**src/rtl/instruction_fetch.sv**
```systemverilog
// Fetch stage: owns the PC, reads instruction memory combinationally and
// registers the fetched word into the IF/ID pipeline register.
module instruction_fetch #(
  parameter int                    ADDR_WIDTH = 5,
  parameter int                    DATA_WIDTH = 32,
  parameter logic [ADDR_WIDTH-1:0] RESET_PC   = '0
) (
  input  logic                  clk,
  input  logic                  rst_n,
  input  logic                  stall,
  input  logic                  redirect_valid,
  input  logic [ADDR_WIDTH-1:0] redirect_addr,
  input  logic [DATA_WIDTH-1:0] instruction,
  output logic [ADDR_WIDTH-1:0] instruction_address,
  output logic [DATA_WIDTH-1:0] if_instruction,
  output logic [ADDR_WIDTH-1:0] if_pc,
  output logic [ADDR_WIDTH-1:0] if_pc_next,
  output logic                  if_valid,
  output logic                  halted,
  output logic [15:0]           fetch_count
);

  typedef enum logic {S_RUN, S_HALT} state_t;

  localparam logic [5:0] HALT_OPCODE = 6'b111111;

  state_t                r_state, w_state;
  logic [ADDR_WIDTH-1:0] r_pc, w_pc;
  logic [DATA_WIDTH-1:0] r_if_instruction, w_if_instruction;
  logic [ADDR_WIDTH-1:0] r_if_pc, w_if_pc;
  logic [ADDR_WIDTH-1:0] r_if_pc_next, w_if_pc_next;
  logic                  r_if_valid, w_if_valid;
  logic [15:0]           r_fetch_count, w_fetch_count;
  logic [ADDR_WIDTH-1:0] w_pc_inc;
  logic                  w_is_halt;

  assign w_pc_inc  = r_pc + ADDR_WIDTH'(1);
  assign w_is_halt = (instruction[31:26] == HALT_OPCODE);

  always_ff @(posedge clk or negedge rst_n) begin
    if (!rst_n) begin
      r_state          <= S_RUN;
      r_pc             <= RESET_PC;
      r_if_instruction <= '0;
      r_if_pc          <= '0;
      r_if_pc_next     <= '0;
      r_if_valid       <= 1'b0;
      r_fetch_count    <= '0;
    end else begin
      r_state          <= w_state;
      r_pc             <= w_pc;
      r_if_instruction <= w_if_instruction;
      r_if_pc          <= w_if_pc;
      r_if_pc_next     <= w_if_pc_next;
      r_if_valid       <= w_if_valid;
      r_fetch_count    <= w_fetch_count;
    end
  end

  always_comb begin
    w_state          = r_state;
    w_pc             = r_pc;
    w_if_instruction = r_if_instruction;
    w_if_pc          = r_if_pc;
    w_if_pc_next     = r_if_pc_next;
    w_if_valid       = r_if_valid;
    w_fetch_count    = r_fetch_count;
    case (r_state)
      S_RUN: begin
        if (redirect_valid) begin
          // Bubble squashes the wrong-path word; IF/ID data simply holds.
          w_pc       = redirect_addr;
          w_if_valid = 1'b0;
        end else if (stall) begin
          w_if_valid = r_if_valid;
        end else if (w_is_halt) begin
          w_state    = S_HALT;
          w_if_valid = 1'b0;
        end else begin
          w_if_instruction = instruction;
          w_if_pc          = r_pc;
          w_if_pc_next     = w_pc_inc;
          w_if_valid       = 1'b1;
          w_pc             = w_pc_inc;
          if (r_fetch_count != 16'hFFFF) w_fetch_count = r_fetch_count + 16'd1;
        end
      end
      S_HALT: begin
        // Only a redirect leaves HALT; stall has no effect here.
        w_if_valid = 1'b0;
        if (redirect_valid) begin
          w_pc    = redirect_addr;
          w_state = S_RUN;
        end
      end
      default: w_state = S_RUN;
    endcase
  end

  assign instruction_address = r_pc;
  assign if_instruction      = r_if_instruction;
  assign if_pc               = r_if_pc;
  assign if_pc_next          = r_if_pc_next;
  assign if_valid            = r_if_valid;
  assign halted              = (r_state == S_HALT);
  assign fetch_count         = r_fetch_count;

endmodule

```
**config.mk**
```make
export PLATFORM = ihp-sg13g2
export DESIGN_NAME = instruction_fetch
export DESIGN_NICKNAME = d
export VERILOG_FILES = /design/src/rtl/instruction_fetch.sv
export SDC_FILE = /design/constraint.sdc
export NUM_CORES = 1
export LEC_CHECK = 0
export BUFFER_PORTS_ARGS = -buffer_cell sg13g2_buf_2
export CAP_MARGIN = 5
export CORE_ASPECT_RATIO = 1.75
export CORE_MARGIN = 22
export CORE_UTILIZATION = 50
export CTS_CLUSTER_SIZE = 7
export DETAILED_ROUTE_END_ITERATION = 16
export GPL_ROUTABILITY_DRIVEN = 1
export PLACE_DENSITY = 0.81
export SLEW_MARGIN = 20
export SYNTH_ARGS = -nofsm -noshare
export SYNTH_HDL_FRONTEND = slang
export SYNTH_SLANG_ARGS = --single-unit
```
**constraint.sdc**
```tcl
create_clock -name clk -period 1.34 [get_ports clk]
set_input_delay 0 -clock clk [delete_from_list [all_inputs] [get_ports clk]]
set_output_delay 0 -clock clk [all_outputs]
set_load 0.03 [all_outputs]
```
-- Yosys cells after proc, flatten, opt, wreduce, memory -nomap -nowiden
Cells that the tools add are included.
- logic and storage cells: 35
- register bits: 65
- bitwise operators: 4
- mux-type cells: 14
- eq/ne operators: 5
- add/sub/neg operators: 2
- reductions and logical operators: 3
- operators by type and width (kind ; count):
    5-bit 2-to-1 mux ; 4
    16-bit by 1-bit adder with 16-bit output (second input constant) ; 1
    16-bit inequality test (second input constant) ; 1
    5-bit case mux with 2 select lines ; 1
    1-bit 2-to-1 mux ; 7
    6-bit == test (second input constant) ; 1
    3-bit inequality test (second input constant) ; 2
    5-bit by 1-bit adder with 5-bit output (second input constant) ; 1
    5-bit AND reduction ; 1
    1-bit NOT ; 4
    1-bit case mux with 2 select lines ; 2
    4-bit AND reduction ; 1
    3-bit AND reduction ; 1
    2-bit inequality test (second input constant) ; 1

-- Logic depth before layout (Yosys ltp)
Gate-level depths: netlist (run 1).
- depth after elaboration: 5
- gate-level depth with buffers: 7
- gate-level depth less buffers: 5

-- Worst setup path after synthesis (run 1)
Ideal clock, no wire load.
- path kind: reg2reg
- from: register r_fetch_count[2] (netlist: fetch_count[2])
- to: register r_fetch_count[12] (netlist: fetch_count[12])
- data arrival time: 1.125 ns
- cell stages (with the launch flop): 6
- data required time: 1.213 ns
- path slack: 0.088 ns
- path through: dfrbpq_1 > and4_1 > nand4_1 > or3_2 > nor3_2 > xor2_1
- cells in the longest elaborated chain, start to end: 2
- elaborated cells on any way between the ends: 3
- RTL lines (what ; RTL line ; text):
    start, declared ; 33 ; logic [15:0] r_fetch_count, w_fetch_count;
    start signal, assigned ; 56 ; r_fetch_count <= w_fetch_count;
    branches (longest 2 deep; another with 16-bit by 1-bit adder with 16-bit output) ; - ;
Several ways; the timed one is not identified.
A chain may end at the register's enable or synchronous reset.

-- Worst setup path in the final report (run 1)
- from: register r_state (netlist: halted)
- to: register r_fetch_count[4] (netlist: fetch_count[4])
- cells in the longest elaborated chain, start to end: 2
- RTL lines (what ; RTL line ; text):
    start, declared ; 27 ; state_t r_state, w_state;
    start signal, assigned ; 50 ; r_state <= w_state;
    1-bit NOT (no source line) ; - ;
    5-bit AND reduction (no source line) ; - ;
Every way passes these cells.

==> flow_summary_export.csv, run 1 <==
group,metric,value,unit
layout,final_common_cell,"buf_2",
die,core-area,9690,um^2
global_route,grt_pass1_vias,2369,
global_route,grt.metal3_usage,0.0916,
routing,drc,0,
timing,finalCritPeriodShare,0.943,
timing,hold_viol,0,
synth,ys_seq_elements,65,
global_route,overflow,0,
die,dieHeight,176,um
timing,drv_fanout,1,
global_route,grt_max_degree,17,
die,pin_count,106,
routing,metal4_length,634,um
layout,nFillCells,379,
timing,relSlewSlack,0.906,
synth,post-synth-top-area-cell,"dfrbpq_1",
die,rows,34,
pwr,powerDensity,783,nW/um^2
routing,vias_per_cell,5.64,
die,die_area,21000,um^2
global_route,globalRoutemetal4Util,0,
routing,drt-total-wl,12300,um
cts,clk_latency,0.33,ns
worst_setup_path,cp.arrival,1.48,ns
cts,numCtsBuffers,17,
die,die_w,120,um
die,initial_utilization,0.515,
synth,syn_avg_cell_area,23.0,um^2
min_path,hold_path.class,"in2reg",
cts,numClockSinks,65,
place,hpwl,8520,um
global_route,grt_pass1_wl,17800,um
layout,multi_input_comb_area,1680,um^2
layout,final_core_util,0.753,
routing,dr.pass1.iters,4,
synth,ys_types,26,
status,run_status,"finished with violations",
layout,final_nets,449,
layout,drive_above_1_share,0.311,
cts,root_buffer,"buf_4",
worst_setup_path,end_kind,"flop",
synth,syn-cell-area,4990,um^2
synth,syn_inst,217,
synth,yosys-top-cells-area,"dfrbpq_1 (64%), mux2_1 (13%), xnor2_1 (3.8%), nand2_1 (3.3%), o21ai_1 (2.4%)",
pwr,power,5.71,mW
global_route,antenna_found_initial,0,
job,cap_violations,0,
routing,metal2_length,7760,um
timing,setup-violations-final,0,
place,place_congestion,0.533,
worst_setup_path,crit_path_max_fanout,8,
layout,syn2layout_area_growth,46.3,%
worst_setup_path,start_kind,"flop",
worst_setup_path,cp.required,1.55,ns
synth,synth-seq-area-share,0.638,
layout,stdcell_area,7300,um^2
layout,n_antenna_cell,0,
global_route,grt_use_metal2,0.258,
cts,h-tree-depth,4,
place,numPortBuffers,105,
pwr,leakagePower,216,nW
timing,finClkSkew,0.00472,ns
synth,synth_nets,258,
routing,dr_total_vias,2375,
status,violations,"max-fanout violations",
synth,netlist.area_leader.share,0.638,
timing,maxSlewViolCount,0,
global_route,grtUsageTotal,0.0821,
timing,tightestPinTransition,0.235,ns
synth,yosysWarningCount,1,
routing,drt_iter0_markers,195,
timing,max_freq,792,MHz
routing,wl_metal3,3910,um
die,taps,0,
layout,seq_area,3180,um^2
timing,period_minus_slack,1.26,ns
place,place_area,6060,um^2
cts,cts_tree,"done",
pwr,peakVddDrop,0.0121,V
cts,clk_pin_slew,0.03,ns
layout,final_cell_mix,"buf_2 (108), dfrbpq_1 (65), dlygate4sd3_1 (45)",
global_route,busiest_layer,"Metal2",
cts,clock_path_buffers,2,
routing,drtAntennaViolNets,0,
routing,wl_per_cell,29.2,um
worst_setup_path,worstSetupPathType,"reg2reg",
-- final timing paths --
check,start,endpoint,slack (ns),cells after the start
setup / recovery,halted,fetch_count[4],0.08,6
hold / removal,instruction[30],if_valid,0.09,4
setup reg to reg,halted,fetch_count[4],0.08,6
hold reg to reg,if_pc_next[3],if_pc_next[3],0.29,2
max in group asynchronous,rst_n,fetch_count[11],0.60,4
min in group asynchronous,rst_n,if_instruction[8],0.28,2
-- synthesized netlist by cell type --
master and number:
xnor2_1 13, dfrbpq_1 65, buf_4 1, nand2_1 23
and3_1 1, nor3_2 2, nand2b_1 2, inv_1 8
or3_2 1, mux2_2 1, nor2b_1 2, nand4_1 5
buf_8 1, buf_1 1, nor2_1 10, o21ai_1 13
xor2_1 6, a22oi_1 2, buf_2 5, nor3_1 4
mux2_1 36, nand3_1 4, a21oi_1 4, nor4_1 5
a21o_1 1, and4_1 1
-- kinds of logic (layout without fill, tap and decap cells) --
kind of cell	after synthesis	in the layout	synth area share
compound gates	20	20	0.0378
buf+inv	16	220	0.0269
simple gates	60	60	0.107
xor+xnor	19	19	0.0553
flops	65	65	0.638
mux	37	37	0.135
-- power breakdown --
part / internal, mW / switching, mW
Combinational: 0.457 / 0.586
Sequential: 3.01 / 0.167
Clock: 0.931 / 0.566
Total: 4.39 / 1.32
-- repair_timing --
action / CTS / global route
setup endpoints to repair: 0 / 8
hold buffers: 45 / 0
setup buffers: 0 / 2
endpoints found under the hold margin: 43 / 0
resized for setup: 0 / 1
-- state kept, by name, indices dropped and copies added, names as in the netlist --
register             count
fetch_count             16
halted                   1
if_instruction          32
if_pc                    5
if_pc_next               5
if_valid                 1
instruction_address      5
-- layer usage --
metal	vias to the layer above	part of all wire
Metal1	1202	-
Metal2	1089	0.63
Metal3	84	0.32
Metal4	0	0.052
Metal5	-	0
-- area by class of cell --
cell class,instances,share of cell area
sequential,65,0.436
timing repair buffer,180,0.263
multi-input combinational,136,0.230
clock buffer,17,0.0537
clock inverter,15,0.0112
inverter,8,0.00597
-- through the flow --
stage                TNS, ns  hold WS [ns]  instances  worst slack, ns
floorplan                  0        0.0956        217           0.0883
global placement           0         0.165        342            0.127
global route        -0.00149         0.131        421         -0.00149
finish                     0        0.0902        421           0.0767
detailed placement         0         0.167        342           0.0655
CTS                        0        0.0815        419           0.0430
-- worst max-delay path, cell delays in order (launching register included) --
cell and delay, ns:
dfrbpq_1 0.22, nor3_2 0.15, o21ai_1 0.12, buf_2 0.16
nor2_1 0.16, and3_1 0.18, mux2_1 0.17
Power figures use the tool's default switching activity.
==> run 2, diff against run 1 <==
--- a/config.mk
+++ b/config.mk
@@ -10,6 +10,7 @@
 export CORE_ASPECT_RATIO = 1.75
 export CORE_MARGIN = 22
 export CORE_UTILIZATION = 50
+export CTS_BUF_LIST = sg13g2_buf_8 sg13g2_buf_16
 export CTS_CLUSTER_SIZE = 7
 export DETAILED_ROUTE_END_ITERATION = 16
 export GPL_ROUTABILITY_DRIVEN = 1
==> flow_summary_export.csv, run 2 (synthesized netlist as in run 1, its figures left out) <==
group,metric,value,unit
worst_setup_path,cp-startpoint,"redirect_valid",
worst_setup_path,ff2ff_setup_slack,0.14,ns
worst_setup_path,end_kind,"flop",
status,violations,"max-fanout violations",
routing,drc,0,
cts,numClockSinks,65,
die,die_w,120,um
worst_setup_path,start_kind,"primary input",
layout,largest_register_ffs,32,
cts,root_buffer,"buf_8",
routing,drtAntennaViolNets,0,
worst_setup_path,cp.arrival,1.40,ns
timing,rsz0062_at_grt,"false",
global_route,grtUsageTotal,0.0864,
place,numPortBuffers,105,
job,cap_violations,0,
worst_setup_path,endpoint,"instruction_address[1]",
die,core-area,9690,um^2
global_route,antenna_found_initial,0,
timing,max_freq,808,MHz
routing,wl_per_cell,30.4,um
layout,drive_above_1_share,0.316,
worst_setup_path,r2r_cells,6,
layout,nFillCells,350,
global_route,grt_pass1_wl,18600,um
timing,setup_tns,0,ns
worst_setup_path,worstSetupPathType,"in2reg",
timing,maxSlewViolCount,0,
worst_setup_path,crit_path_max_fanout,8,
worst_setup_path,crit-reg2reg-capture,"fetch_count[10]",
status,run_status,"finished with violations",
global_route,grt_max_degree,17,
cts,clk_latency,0.29,ns
die,dieHeight,176,um
routing,dr_total_vias,2360,
worst_setup_path,worstReg2RegStart,"fetch_count[2]",
timing,finalCritPeriodShare,0.923,
global_route,grt_pass1_vias,2388,
pwr,powerDensity,882,nW/um^2
timing,tightestPinTransition,0.252,ns
layout,final_nets,449,
cts,clock_path_buffers,2,
die,initial_utilization,0.515,
timing,finClkSkew,0.00889,ns
place,place_congestion,0.533,
timing,hold_viol,0,
global_route,overflow,0,
routing,drt_iter0_markers,176,
cts,h-tree-depth,4,
pwr,peakVddDrop,0.00895,V
timing,period_minus_slack,1.24,ns
layout,syn2layout_area_growth,53.6,%
die,pin_count,106,
layout,final_cell_mix,"buf_2 (108), dfrbpq_1 (65), dlygate4sd3_1 (45)",
routing,dr.pass1.iters,4,
routing,drt-total-wl,12800,um
cts,clk_pin_slew,0.03,ns
timing,setup-violations-final,0,
die,rows,34,
timing,hold-worst-slack,0.139,ns
routing,vias_per_cell,5.61,
die,taps,0,
layout,final_common_cell,"buf_2",
min_path,hold_path.class,"in2reg",
cts,numCtsBuffers,17,
timing,drv_fanout,1,
place,hpwl,8520,um
pwr,leakagePower,205,nW
worst_setup_path,cp.required,1.51,ns
die,die_area,21000,um^2
cts,cts_tree,"done",
layout,n_antenna_cell,0,
timing,relSlewSlack,0.899,
-- run 2: cell types whose count changed in the layout (fill, tap and decap cells not counted) --
cell,previous run,this run
buf_16,0,16
buf_4,2,1
buf_8,16,1
nand2_1,23,22
nand2_2,0,1
nor2_1,10,9
nor2_2,0,1
-- run 2: repair_timing --
item | in CTS | in global routing
endpoints found under the setup margin | 0 | 8
hold buffers | 45 | 0
resized for setup | 0 | 3
setup buffers | 0 | 2
hold endpoints to repair | 43 | 0
-- run 2: routing by layer --
metal | routed length (um) | share of wire | track usage
Metal3 | 3970 | 0.31 | 0.0921
Metal2 | 8290 | 0.65 | 0.271
Metal5 | 0 | 0 | 0
Metal4 | 532 | 0.042 | 0.00563
-- run 2: metrics by stage --
stage | setup slack [ns] | util | cell area [um^2] | power (mW) | std cells
2_1_floorplan | 0.0883 | - | 4990 | 3.70 | 217
3_3_place_gp | 0.127 | 0.626 | 6060 | 4.10 | 342
3_5_place_dp | 0.0655 | 0.626 | 6060 | 4.13 | 342
4_1_cts | 0.00312 | 0.787 | 7620 | 6.75 | 419
5_1_grt | 0.0203 | 0.791 | 7660 | 6.97 | 421
6_report | 0.103 | 0.791 | 7660 | 6.76 | 421
-- run 2: worst min path at each step --
stage / startpoint / to / slack (ns) / cells after the start
after detailed placement: redirect_addr[0] / instruction_address[0] / 0.17 / 3
after global routing: instruction[30] / if_valid / 0.18 / 4
after CTS: instruction[30] / if_valid / 0.12 / 4
final: instruction[30] / if_valid / 0.14 / 4
after floorplan: rst_n / fetch_count[0] / 0.1 / 0
after global placement: redirect_addr[2] / instruction_address[2] / 0.17 / 3
-- run 2: critical path: stages --
cell,delay (ns)
dlygate4sd3_1,0.35
buf_2,0.13
nand2_1,0.09
dlygate4sd3_1,0.41
o21ai_1,0.04
dlygate4sd3_1,0.38
-- run 2: layout make-up --
type                    instances  area [um^2]  share of cell area
inverters                       8         43.5             0.00568
clock inverters                15         81.6              0.0107
multi-input cells             136         1680               0.220
repair buffers                180         1920               0.250
clock buffers                  17          749              0.0978
flip-flops and latches         65         3180               0.416
-- run 2: where the power goes --
group	internal [mW]	switching [mW]	total [mW]
Clock	1.82	0.714	2.53
Combinational	0.457	0.594	1.05
Sequential	3.01	0.169	3.18
Total	5.28	1.48	6.76
==> run 3, diff against run 2 <==
--- a/config.mk
+++ b/config.mk
@@ -9,12 +9,11 @@
 export CAP_MARGIN = 5
 export CORE_ASPECT_RATIO = 1.75
 export CORE_MARGIN = 22
-export CORE_UTILIZATION = 50
+export CORE_UTILIZATION = 30
 export CTS_BUF_LIST = sg13g2_buf_8 sg13g2_buf_16
 export CTS_CLUSTER_SIZE = 7
 export DETAILED_ROUTE_END_ITERATION = 16
 export GPL_ROUTABILITY_DRIVEN = 1
-export PLACE_DENSITY = 0.81
 export SLEW_MARGIN = 20
 export SYNTH_ARGS = -nofsm -noshare
 export SYNTH_HDL_FRONTEND = slang
==> constraint.sdc (replaced) <==
create_clock -name clk -period 1.4 [get_ports clk]
set_input_delay 0 -clock clk [delete_from_list [all_inputs] [get_ports clk]]
set_output_delay 0 -clock clk [all_outputs]
set_load 0.03 [all_outputs]
==> flow_summary_export.csv, run 3 (synthesized netlist as in run 1, its figures left out) <==
group,metric,value,unit
status,run_status,"finished with violations",
status,violations,"max-fanout violations",
cts,cts_tree,"done",
timing,relSlewSlack,0.895,
timing,tightestPinTransition,0.264,ns
timing,max_freq,759,MHz
routing,drtAntennaViolNets,0,
routing,wl_per_cell,27.9,um
layout,n_antenna_cell,0,
worst_setup_path,critical_path.top_delay_family,"buffers and inverters",
routing,drt-total-wl,11700,um
die,die_area,30400,um^2
timing,drv_fanout,1,
min_path,min_path_cells,5,
worst_setup_path,cp-startpoint,"instruction[31]",
worst_setup_path,start_kind,"primary input",
worst_setup_path,cp.arrival,1.48,ns
cts,clk_pin_slew,0.03,ns
global_route,grt_pass1_wl,17500,um
timing,period_minus_slack,1.32,ns
global_route,grtUsageTotal,0.0555,
job,cap_violations,0,
timing,setup_tns,0,ns
place,place_congestion,0.532,
min_path,hold_path.class,"in2reg",
routing,vias_per_cell,5.27,
timing,setup-violations-final,0,
worst_setup_path,path_depth,8,
worst_setup_path,cp_cell_sequence,"dlygate4sd3_1 > buf_2 > nand2_1 > o21ai_1 > buf_2 > buf_2 > buf_1 > mux2_1",
layout,final_cell_mix,"buf_2 (111), dfrbpq_1 (65), dlygate4sd3_1 (45)",
cts,clk_latency,0.30,ns
layout,drive_above_1_share,0.320,
routing,dr.pass1.iters,4,
place,hpwl,8950,um
timing,finalCritPeriodShare,0.941,
routing,drt_iter0_markers,76,
worst_setup_path,crit-reg2reg-capture,"if_instruction[12]",
die,taps,0,
place,pre_cts_ws,0.0985,ns
timing,finClkSkew,0.0114,ns
timing,rsz0062_at_grt,"false",
pwr,peakVddDrop,0.00633,V
worst_setup_path,worstSetupPathType,"in2reg",
layout,final_core_util,0.474,
die,initial_utilization,0.309,
worst_setup_path,end_kind,"flop",
pwr,power,6.42,mW
cts,root_buffer,"buf_8",
layout,syn2layout_area_growth,53.3,%
layout,final_nets,447,
worst_setup_path,path_common_cell,"buf_2",
pwr,powerDensity,840,nW/um^2
worst_setup_path,r2r_cells,6,
worst_setup_path,cp.required,1.57,ns
timing,hold_viol,0,
worst_setup_path,crit_path_max_fanout,8,
global_route,grt_max_degree,17,
die,pin_count,106,
routing,dr_total_vias,2208,
die,die_w,141,um
worst_setup_path,critPathSlowestCell,"dlygate4sd3_1",
cts,numCtsBuffers,17,
layout,final_common_cell,"buf_2",
die,rows,44,
timing,maxSlewViolCount,0,
die,core-area,16100,um^2
global_route,antenna_found_initial,0,
routing,drc,0,
worst_setup_path,max_stage_delay,0.36,ns
global_route,grt_pass1_vias,2382,
cts,h-tree-depth,4,
cts,clock_path_buffers,2,
timing,fin_ws,0.0825,ns
worst_setup_path,endpoint,"if_instruction[12]",
cts,numClockSinks,65,
worst_setup_path,worstReg2RegStart,"halted",
pwr,leakagePower,603,nW
global_route,overflow,0,
worst_setup_path,path_buf_inv,5,
layout,largest_register_ffs,32,
worst_setup_path,ff2ff_setup_slack,0.15,ns
place,numPortBuffers,105,
die,dieHeight,215,um
run 3: worst min-delay path, cell delays in order:
cell	delay, ns
buf_2	0.06
nand4_1	0.06
o21ai_1	0.10
buf_1	0.12
a22oi_1	0.07
run 3: power breakdown:
group	switching (mW)	internal, mW
Clock	0.676	1.74
Sequential	0.159	2.88
Combinational	0.533	0.434
Total	1.37	5.05
run 3: how the worst min path moves through the flow:
| stage | startpoint | endpoint | slack (ns) |
|---|---|---|---|
| floorplan | rst_n | fetch_count[0] | 0.1 |
| global placement | redirect_addr[0] | instruction_address[0] | 0.17 |
| detailed placement | redirect_addr[4] | instruction_address[4] | 0.17 |
| CTS | instruction[30] | if_instruction[27] | 0.17 |
| global route | redirect_addr[4] | instruction_address[4] | 0.21 |
| finish | instruction[30] | if_instruction[27] | 0.20 |
run 3: layer usage:
| metal | share of wire | vias up | track usage | routed length [um] |
|---|---|---|---|---|
| Metal5 | 0 | - | 0 | 0 |
| Metal2 | 0.60 | 985 | 0.154 | 7040 |
| Metal3 | 0.39 | 28 | 0.0773 | 4510 |
| Metal4 | 0.011 | 0 | 0 | 126 |
| Metal1 | - | 1195 | - | - |
run 3: what timing repair did:
action                     4_1_cts  5_1_grt
resized for setup                0        2
setup endpoints to repair        0        8
setup buffers                    0        3
hold endpoints to repair        40        0
hold buffers                    45        0
run 3: cell type report:
type                            count  area (um^2)
Clock buffer                       17          749
Clock inverter                     15         81.6
Fill cell                         893         8480
Inverter                            8         43.5
Multi-Input combinational cell    136         1680
Sequential cell                    65         3180
Timing Repair Buffer              178         1910
run 3: per-stage QoR:
stage | instances | hold WS (ns) | instance area [um^2]
6_report | 419 | 0.197 | 7640
5_1_grt | 419 | 0.212 | 7640
4_1_cts | 416 | 0.170 | 7600
3_5_place_dp | 339 | 0.166 | 6040
3_3_place_gp | 339 | 0.168 | 6040
2_1_floorplan | 217 | 0.0956 | 4990
